[config.mk]
export PLATFORM = asap7
export DESIGN_NAME = fifo_sync_ctrl
export DESIGN_NICKNAME = d
export VERILOG_FILES = /design/src/rtl/fifo_sync_ctrl.sv
export SDC_FILE = /design/constraint.sdc
export NUM_CORES = 1
export LEC_CHECK = 0
export ABC_AREA = 1
export BUFFER_PORTS_ARGS = -buffer_cell BUFx4_ASAP7_75t_R
export CAP_MARGIN = 20
export CORE_UTILIZATION = 40
export CORNER = BC
export CTS_BUF_LIST = BUFx8_ASAP7_75t_R
export DETAILED_ROUTE_END_ITERATION = 12
export PLACE_DENSITY = 0.61
export SYNTH_ARGS = -nofsm -noshare
export SYNTH_HDL_FRONTEND = slang
export SYNTH_SLANG_ARGS = --single-unit
[constraint.sdc]
# times in ps, capacitances in fF
create_clock -name clk -period 270 [get_ports clk]
set_input_delay 54 -clock clk [delete_from_list [all_inputs] [get_ports clk]]
set_output_delay 54 -clock clk [all_outputs]
set_load 10 [all_outputs]
[src/rtl/fifo_sync_ctrl.sv]
// fifo_sync_ctrl
// Pointer and flag controller for a single-clock FIFO memory (32 x 8 by default).
// Owns the write/read pointers (binary, one extra wrap bit), derives the
// occupancy flags combinationally from them, and produces a read-data-valid
// strobe aligned to the memory's one-cycle read latency plus sticky
// overflow/underflow error flags.

module fifo_sync_ctrl #(
    parameter int DEPTH    = 32,
    parameter int WIDTH    = 5,
    parameter int AF_LEVEL = 28,
    parameter int AE_LEVEL = 4
) (
    input  logic             clk,
    input  logic             rst,
    input  logic             wr_en,
    input  logic             rd_en,
    input  logic             flush,
    input  logic             clr_err,
    output logic [WIDTH:0]   waddr,
    output logic [WIDTH:0]   raddr,
    output logic             full,
    output logic             empty,
    output logic             almost_full,
    output logic             almost_empty,
    output logic [WIDTH:0]   count,
    output logic             rd_valid,
    output logic             overflow,
    output logic             underflow
);

    localparam logic [WIDTH:0] PTR_ONE   = (WIDTH+1)'(1);
    localparam logic [WIDTH:0] DEPTH_CNT = (WIDTH+1)'(DEPTH);
    localparam logic [WIDTH:0] AF_THR    = (WIDTH+1)'(AF_LEVEL);
    localparam logic [WIDTH:0] AE_THR    = (WIDTH+1)'(AE_LEVEL);

    logic [WIDTH:0] wptr;
    logic [WIDTH:0] rptr;
    logic           wr_acc;
    logic           rd_acc;

    assign waddr = wptr;
    assign raddr = rptr;

    // Occupancy flags straight from the registered pointers, so they are
    // valid in the same cycle the memory samples waddr/raddr. With
    // DEPTH == 2**WIDTH, count == DEPTH is exactly "wrap bits differ and
    // index bits match".
    always_comb begin
        count        = wptr - rptr;
        empty        = (wptr == rptr);
        full         = (count == DEPTH_CNT);
        almost_full  = (count >= AF_THR);
        almost_empty = (count <= AE_THR);
        wr_acc       = wr_en && !full;
        rd_acc       = rd_en && !empty;
    end

    // Pointer advance and read-valid strobe; flush overrides any request.
    always_ff @(posedge clk or posedge rst) begin
        if (rst) begin
            wptr     <= '0;
            rptr     <= '0;
            rd_valid <= 1'b0;
        end else if (flush) begin
            wptr     <= '0;
            rptr     <= '0;
            rd_valid <= 1'b0;
        end else begin
            if (wr_acc) begin
                wptr <= wptr + PTR_ONE;
            end
            if (rd_acc) begin
                rptr <= rptr + PTR_ONE;
            end
            rd_valid <= rd_acc;
        end
    end

    // Sticky error flags; a new error in the clearing cycle wins over clr_err,
    // and flush leaves them alone.
    always_ff @(posedge clk or posedge rst) begin
        if (rst) begin
            overflow  <= 1'b0;
            underflow <= 1'b0;
        end else begin
            if (wr_en && full) begin
                overflow <= 1'b1;
            end else if (clr_err) begin
                overflow <= 1'b0;
            end
            if (rd_en && empty) begin
                underflow <= 1'b1;
            end else if (clr_err) begin
                underflow <= 1'b0;
            end
        end
    end

endmodule

==> results of run 1 <==
-- area by class of cell --
class,count,area share [%]
tie,15,2.22
tap,52,5.14
sequential,15,19.3
inverter,29,5.14
multi-input combinational,122,47.0
clock inverter,1,0.198
clock buffer,3,1.78
timing repair buffer,56,19.2
-- per-layer routing --
layer	track usage, %	part of all wire (%)
M2	14.1	38
M3	14.3	51
M4	1.78	7.3
M5	2.40	3.9
M6	0	0
M7	0	0
-- what timing repair did --
item,CTS,global route
hold endpoints to repair,0,0
hold buffers,0,0
endpoints found under the setup margin,6,6
pin swaps,8,15
resized for setup,10,2
setup buffers,12,7
cloned,0,0
-- power groups by stage --
| stage | logic, mW | clock network [mW] | registers (mW) |
|---|---|---|---|
| after global routing | 0.900 | 0.0881 | 0.0896 |
| after floorplan | 0.592 | 0 | 0.0944 |
| after CTS | 0.834 | 0.0857 | 0.0888 |
| final | 0.874 | 0.0853 | 0.0886 |
| after global placement | 0.752 | 0 | 0.0939 |
| after detailed placement | 0.756 | 0 | 0.0941 |
-- sequential cells by signal (all words and copies together), names as in the netlist --
signal and count:
waddr 6, raddr 6, rd_valid 1, underflow 1, overflow 1
-- synthesized netlist by cell type (4+ instances only) --
library cell,count
XNOR2x2,4
INVx2,4
DFFASRHQNx1,15
NAND2x1,23
INVx1,22
XOR2x2,11
AO22x1,5
OA21x2,4
NOR2x1,23
AND2x2,4
OAI21x1,18
AOI21x1,9
-- worst max-delay path, stage by stage, from the launching register on --
cell and delay, ps:
DFFASRHQNx1 50, INVx4 8, NAND2x2 9, INVx2 9, FAx1 28, INVx1 14, NOR3x1 12, OAI21x1 11
NAND2x1 15, AND4x2 27, BUFx6f 17
-- how the worst min path moves through the flow --
stage          slack (ps)               endpoint
4_1_cts                40  underflow$_DFFE_PP0P_
3_5_place_dp           48   overflow$_DFFE_PP0P_
2_1_floorplan          56   raddr[4]$_DFFE_PP0P_
5_1_grt                41  underflow$_DFFE_PP0P_
6_report               41  underflow$_DFFE_PP0P_
3_3_place_gp           49  underflow$_DFFE_PP0P_
-- kinds of logic after synthesis --
group	Yosys count
other	1
and+or+nand+nor	65
buffers and inverters	36
xor gates and xnor gates	16
DFF	15
adders and majority gates	1
AOI/OAI and AO/OA	40
-- metrics by stage --
step,instances,hold slack (ps)
finish,293,40.9
detailed placement,270,47.8
CTS,286,40.4
floorplan,188,55.7
global route,293,40.8
global placement,270,48.5
==> results_dict.tcl, run 1 <==
set metrics [dict create \
    wl_um 464 \
    multi_input_area_um2 13.9 \
    tns_ps -58.1 \
    drc 0 \
    setup-violations-final 4 \
    grt_pass1_wl_um 743 \
    cts_max_level 1 \
    start_util_pct 42.4 \
    grt_overflow_total 0 \
    area_growth_pct 36.0 \
    synth_compound_area_share_pct 21.5 \
    hold_depth 2 \
    combPwrFrac_pct 83.4 \
    ys_top_cells_by_area "DFFASRHQNx1 26%, OAI21x1 9.7%, NAND2x1 9.3%" \
    chipHeight_um 9.36 \
    powerDensity_nw_per_um2 35500 \
    wl_m4_um 34 \
    rr_endpoint "waddr[4]$_DFFE_PP0P_" \
    synthCells 174 \
    die_area_um2 87.6 \
    dp_slack_ps 4.00 \
    rows 26 \
    path_max_fanout 3 \
    place.detailed.hpwl_um 375 \
    synth_top_area_cell "DFFASRHQNx1" \
    sequentialPowerShare_pct 8.5 \
    worst_slack_ps -20.9 \
    hold_viol_final 0 \
    sw_frac_of_total_pct 53.4 \
    drtIter0Drc 6 \
    ys_seq_area_share_pct 26.2 \
    maxCapViolCount 0 \
    status "complete, but fails checks" \
    fin_area_um2 29.5 \
    tightest_slew_ps 98.5 \
    worst-setup-path-type "reg2out" \
    r2r_setup_slack_ps 15 \
    synth-simple-area-share_pct 29.0 \
    numPortBuffers 30 \
    drive_gt1_share_pct 43.2 \
    skew_ps 1.58 \
    setup.worst_path.start "raddr[0]$_DFFE_PP0P_" \
    clkLatencyLatePin_ps 34 \
    ir_drop_mv 7.40 \
    routedWlPerCell_um 1.58 \
    fin_crit_ps 291 \
    clkTransAtPathRegs_ps 11 \
    die_w_um 9.36 \
    clockBufferDepth 2 \
    synth_comb_area_leader "simple AND/OR/NAND/NOR gates" \
    syn_avg_cell_area_um2 0.125 \
    violations "setup timing" \
    fin_nets 249 \
    viasPerCell 5.68 \
    total_power_mw 1.05 \
    fin_crit_sh_pct 108 \
    cp-endpoint "almost_empty" \
    seq_area_um2 5.69 \
    critPathLaunchType "flop" \
    ys_warn_count 1 \
    rr_worst_depth 13 \
    rsz0062_at_grt "yes" \
    synth_xor_area_share_pct 11.9 \
    hp-start "rd_en" \
    design.core.area_um2 51.2 \
    ys_types 30 \
    relSlewSlack_pct 69.2 \
    r2r-start "raddr[0]$_DFFE_PP0P_" \
    fillerInstances 265 \
    crit_path_end_kind "output pin" \
    synthAdderAreaFrac_pct 0.941 \
    layout_commonest_cell "BUFx4" \
    io_pins 31 \
    utilization_pct 57.6 \
    arrival_ps 237 \
    cts_buffers 3 \
    internal_power_mw 0.488 \
    gp_congestion 0.519 \
    clkSinkCount 15 \
    track_usage_pct 6.75 \
    grt_max_degree 16 \
    final_cell_mix "25 x BUFx4, 24 x BUFx3, 23 x NOR2x1, 21 x NAND2x1" \
    ys_ff_latch 15 \
    required_ps 216 \
    p_leak_nw 18.9 \
    first_pass_iters 3 \
    m2Wirelength_um 175 \
    cts-root-buf "BUFx8" \
    wl_m3_um 236 \
    syn_area_um2 21.7 \
    grt_pass1_vias 1575 \
    drv_slew 0 \
    dpl_cell_area_um2 26.9 \
    insertedDiodeCount 0 \
    switchingPower_mw 0.559 \
    hp-class "in2reg" \
    ys.flop_type "DFFASRHQNx1" \
    yosysTopAreaCellShare_pct 26.2 \
    cts_tree "done" \
    ant_nets 0 \
    clkPwrFrac_pct 8.1 \
    vias 1663 \
    async_reset_ff_share_pct 100 \
    fmaxAchievable_ghz 3.44 \
]
Power figures use the tool's default switching activity.
==> run 2, diff against run 1 <==
--- a/config.mk
+++ b/config.mk
@@ -8,6 +8,7 @@
 export ABC_AREA = 1
 export BUFFER_PORTS_ARGS = -buffer_cell BUFx4_ASAP7_75t_R
 export CAP_MARGIN = 20
+export CORE_MARGIN = 1.5
 export CORE_UTILIZATION = 40
 export CORNER = BC
 export CTS_BUF_LIST = BUFx8_ASAP7_75t_R
==> results_dict.tcl, run 2 (same netlist as run 1, synthesis figures left out) <==
set metrics [dict create \
    status "complete, but fails checks" \
    violations "setup timing" \
    relSlewSlack_pct 69.0 \
    cts_buffers 3 \
    layout_commonest_cell "BUFx4" \
    routedWlPerCell_um 1.63 \
    cts-root-buf "BUFx8" \
    die_area_um2 107 \
    tightest_slew_ps 99.3 \
    arrival_ps 235 \
    clkSinkCount 15 \
    place.detailed.hpwl_um 392 \
    io_pins 31 \
    clockBufferDepth 2 \
    hold_viol_final 0 \
    final_cell_mix "24 x BUFx4, 23 x NOR2x1, 21 x NAND2x1, 21 x BUFx3" \
    drive_gt1_share_pct 42.4 \
    tns_ps -60.2 \
    required_ps 216 \
    path_buf_inv 4 \
    hold_path_end "underflow$_DFFE_PP0P_" \
    dp_slack_ps 4.64 \
    rsz0062_at_grt "yes" \
    gp_congestion 0.553 \
    critical_path.max_stage_delay_ps 50 \
    whs_ps 40.3 \
    skew_ps 1.39 \
    vias 1609 \
    powerDensity_nw_per_um2 35600 \
    design.core.area_um2 51.6 \
    ant_nets 0 \
    crit_family "simple AND/OR/NAND/NOR gates" \
    rr_endpoint "waddr[0]$_DFFE_PP0P_" \
    cts_tree "done" \
    grt_overflow_total 0 \
    postCtsHoldBufs 0 \
    critPathLaunchType "flop" \
    first_pass_iters 2 \
    rr_worst_depth 13 \
    fmaxAchievable_ghz 3.46 \
    r2r-start "raddr[0]$_DFFE_PP0P_" \
    fin_nets 246 \
    viasPerCell 5.55 \
    fin_crit_ps 289 \
    clkTransAtPathRegs_ps 11 \
    total_power_mw 1.04 \
    fin_area_um2 29.2 \
    fillerInstances 310 \
    drc 0 \
    track_usage_pct 5.49 \
    maxCapViolCount 0 \
    r2r_setup_slack_ps 15 \
    clkLatencyLatePin_ps 34 \
    p_leak_nw 18.6 \
    cp.depth 10 \
    worst-setup-path-type "reg2out" \
    path_max_fanout 3 \
    dpl_cell_area_um2 27.0 \
    grt_pass1_wl_um 771 \
    grt_pass1_vias 1576 \
    ir_drop_mv 8.38 \
    rows 26 \
    hold_depth 2 \
    wl_um 472 \
    fin_crit_sh_pct 107 \
    area_growth_pct 34.9 \
    hp-start "rd_en" \
    hp-class "in2reg" \
    insertedDiodeCount 0 \
    setup-violations-final 4 \
    crit_slowest_cell "DFFASRHQNx1" \
    instances_no_fill 290 \
    worst_slack_ps -19.3 \
    crit_chain "INVx4 > NAND2x2 > INVx2 > FAx1 > INVx1 > NOR3x1 > OAI21x1 > NAND2x1 > AND4x2 > BUFx6f" \
    crit_path_end_kind "output pin" \
    numPortBuffers 30 \
    cts_max_level 1 \
    start_util_pct 42.1 \
    die_w_um 10.4 \
    grt_max_degree 16 \
    drv_slew 0 \
    utilization_pct 56.7 \
    dp.cells 272 \
    drtIter0Drc 29 \
    chipHeight_um 10.4 \
]
[run 2: where the power goes]
| part | switching [mW] | leakage (nW) | internal, mW | total (mW) |
|---|---|---|---|---|
| Combinational | 0.517 | 16.6 | 0.351 | 0.868 |
| Clock | 0.0325 | 0.489 | 0.0515 | 0.0840 |
| Sequential | 0.0116 | 1.55 | 0.0781 | 0.0897 |
| Total | 0.561 | 18.6 | 0.481 | 1.04 |
[run 2: per-layer routing]
metal / routed length [µm] / global-route usage (%) / up-vias / part of all wire [%]
M7: 0 / 0 / - / 0
M2: 198 / 12.4 / 885 / 42
M4: 33 / 2.03 / 11 / 7.0
M3: 233 / 10.9 / 63 / 49
M1: - / - / 650 / -
M6: 0 / 0 / 0 / 0
M5: 7 / 1.15 / 0 / 1.5
[run 2: final cells by class]
class                   instances  area [µm²]  share of cell area [%]
multi-input cells             122        13.9                    47.4
flip-flops and latches         15        5.69                    19.4
repair buffers                 53        5.42                    18.5
inverters                      29        1.52                    5.18
well taps                      52        1.52                    5.18
tie cells                      15       0.656                    2.24
clock buffers                   3       0.525                    1.79
clock inverters                 1      0.0583                   0.199
[run 2: worst max-delay path by stage]
stage,start,to,slack [ps]
after floorplan,raddr[0]$_DFFE_PP0P_,count[1],-30
after global placement,raddr[0]$_DFFE_PP0P_,full,8
after detailed placement,raddr[0]$_DFFE_PP0P_,full,5
after CTS,raddr[0]$_DFFE_PP0P_,almost_empty,-26
after global routing,raddr[0]$_DFFE_PP0P_,almost_empty,-27
final,raddr[0]$_DFFE_PP0P_,almost_empty,-19
[run 2: what timing repair did]
action,CTS,global route
resized for setup,10,2
pin swaps,10,7
gates cloned,0,0
setup buffers,8,6
endpoints found under the setup margin,6,7
==> run 3, diff against run 2 <==
==> constraint.sdc (replaced) <==
# times in ps, capacitances in fF
create_clock -name clk -period 270 [get_ports clk]
set_input_delay 0 -clock clk [delete_from_list [all_inputs] [get_ports clk]]
set_output_delay 0 -clock clk [all_outputs]
set_load 10 [all_outputs]
==> results_dict.tcl, run 3 (same netlist as run 1, synthesis figures left out) <==
set metrics [dict create \
    clkPwrFrac_pct 9.1 \
    grt_overflow_total 0 \
    viasPerCell 5.70 \
    crit_family "buffers and inverters" \
    sw_frac_of_total_pct 56.9 \
    cts-root-buf "BUFx8" \
    wl_m4_um 41 \
    insertedDiodeCount 0 \
    maxCapViolCount 0 \
    tns_ps 0 \
    hp-class "in2reg" \
    io_pins 31 \
    fin_crit_ps 258 \
    p_leak_nw 16.0 \
    cts_setup_buffers 0 \
    wl_um 452 \
    clkLatencyLatePin_ps 34 \
    switchingPower_mw 0.529 \
    path_buf_inv 4 \
    ir_drop_mv 7.05 \
    fin_nets 235 \
    track_usage_pct 5.31 \
    powerDensity_nw_per_um2 33600 \
    r2r_setup_slack_ps 24 \
    seq_area_um2 5.69 \
    rsz0062_at_grt "no" \
    grt_pass1_wl_um 744 \
    cts_buffers 3 \
    crit_path_end_kind "output pin" \
    combPwrFrac_pct 80.6 \
    rr_endpoint "waddr[4]$_DFFE_PP0P_" \
    final_cell_mix "30 x BUFx4, 23 x NOR2x1, 23 x NAND2x1, 21 x INVx1, 18 x OAI21x1" \
    multi_input_area_um2 13.7 \
    start_util_pct 42.1 \
    gp_congestion 0.528 \
    sequentialPowerShare_pct 10.4 \
    fmaxAchievable_ghz 3.88 \
    crit_chain "INVx4 > NAND2x1 > INVx1 > FAx1 > BUFx3 > XOR2x2 > OR2x2 > AND4x1 > BUFx4" \
    m2Wirelength_um 189 \
    design.core.area_um2 51.6 \
    hold_viol_final 0 \
    vias 1591 \
    dpl_cell_area_um2 26.5 \
    skew_ps 1.48 \
    routedWlPerCell_um 1.62 \
    internal_power_mw 0.400 \
    rr_worst_depth 12 \
    setup.worst_path.start "raddr[0]$_DFFE_PP0P_" \
    first_pass_iters 2 \
    chipHeight_um 10.4 \
    layout_commonest_cell "BUFx4" \
    critical_path.max_stage_delay_ps 50 \
    place.detailed.hpwl_um 376 \
    die_w_um 10.4 \
    die_area_um2 107 \
    hp-start "clr_err" \
    r2r-start "raddr[0]$_DFFE_PP0P_" \
    clkTransAtPathRegs_ps 11 \
    numPortBuffers 30 \
    area_growth_pct 27.4 \
    arrival_ps 258 \
    setup-violations-final 0 \
    clkSinkCount 15 \
    critPathLaunchType "flop" \
    required_ps 270 \
    rows 26 \
    wl_m3_um 212 \
    hold_depth 4 \
    crit_slowest_cell "DFFASRHQNx1" \
    drv_slew 0 \
    grt_max_degree 16 \
    relSlewSlack_pct 69.1 \
    fin_crit_sh_pct 95.4 \
    hold_path_end "overflow$_DFFE_PP0P_" \
    status "completed" \
    drive_gt1_share_pct 37.0 \
    grt_pass1_vias 1498 \
    worst-setup-path-type "reg2out" \
    cts_max_level 1 \
    tightest_slew_ps 98.9 \
    fin_area_um2 27.6 \
    drtIter0Drc 15 \
    drc 0 \
    fillerInstances 283 \
    path_max_fanout 3 \
    ant_nets 0 \
    clockBufferDepth 2 \
    cts_tree "done" \
]
run 3: tightest hold or removal path, stage by stage:
cell,delay [ps]
BUFx4,14
INVx1,6
AO22x1,14
BUFx2,13
run 3: layout make-up:
class | instances | area share [%]
Sequential cell | 15 | 20.6
Tap cell | 52 | 5.49
Tie cell | 15 | 2.37
Clock buffer | 3 | 1.90
Inverter | 29 | 5.28
Clock inverter | 1 | 0.211
Multi-Input combinational cell | 122 | 49.7
Timing Repair Buffer | 42 | 14.5
run 3: worst max-delay path by stage:
stage / end / slack, ps / cells past startpoint
after floorplan: waddr[5]$_DFFE_PP0P_ / 1 / 12
after detailed placement: waddr[4]$_DFFE_PP0P_ / 25 / 12
final: almost_empty / 12 / 9
after global placement: waddr[5]$_DFFE_PP0P_ / 30 / 12
after global routing: almost_empty / 5 / 9
after CTS: almost_empty / 11 / 9
run 3: repair_timing:
item,in CTS,in global routing
endpoints found under the hold margin,24,0
hold buffers,8,0
gates resized for setup,0,0
run 3: power by group through the flow:
stage,clock (mW),sequential (mW),combinational (mW)
detailed placement,0,0.0980,0.746
global route,0.0874,0.0973,0.775
CTS,0.0851,0.0967,0.755
finish,0.0841,0.0963,0.749
floorplan,0,0.0936,0.586
global placement,0,0.0979,0.742
run 3: metrics by stage:
stage	hold WS, ps	setup slack [ps]	util, %	total power [mW]	instances
after floorplan	1.95	1.47	-	0.679	188
after CTS	1.20	11.4	53.6	0.937	279
final	1.65	12.4	53.6	0.929	279
after detailed placement	22.3	25.0	51.3	0.844	267
after global placement	22.3	30.4	51.3	0.840	267
after global routing	1.82	5.21	53.6	0.959	279
run 3: routing by layer:
metal | track usage, % | share of wire, %
M2 | 12.2 | 42
M3 | 10.1 | 47
M4 | 2.07 | 9.1
M5 | 1.38 | 2.0
M6 | 0 | 0
M7 | 0 | 0
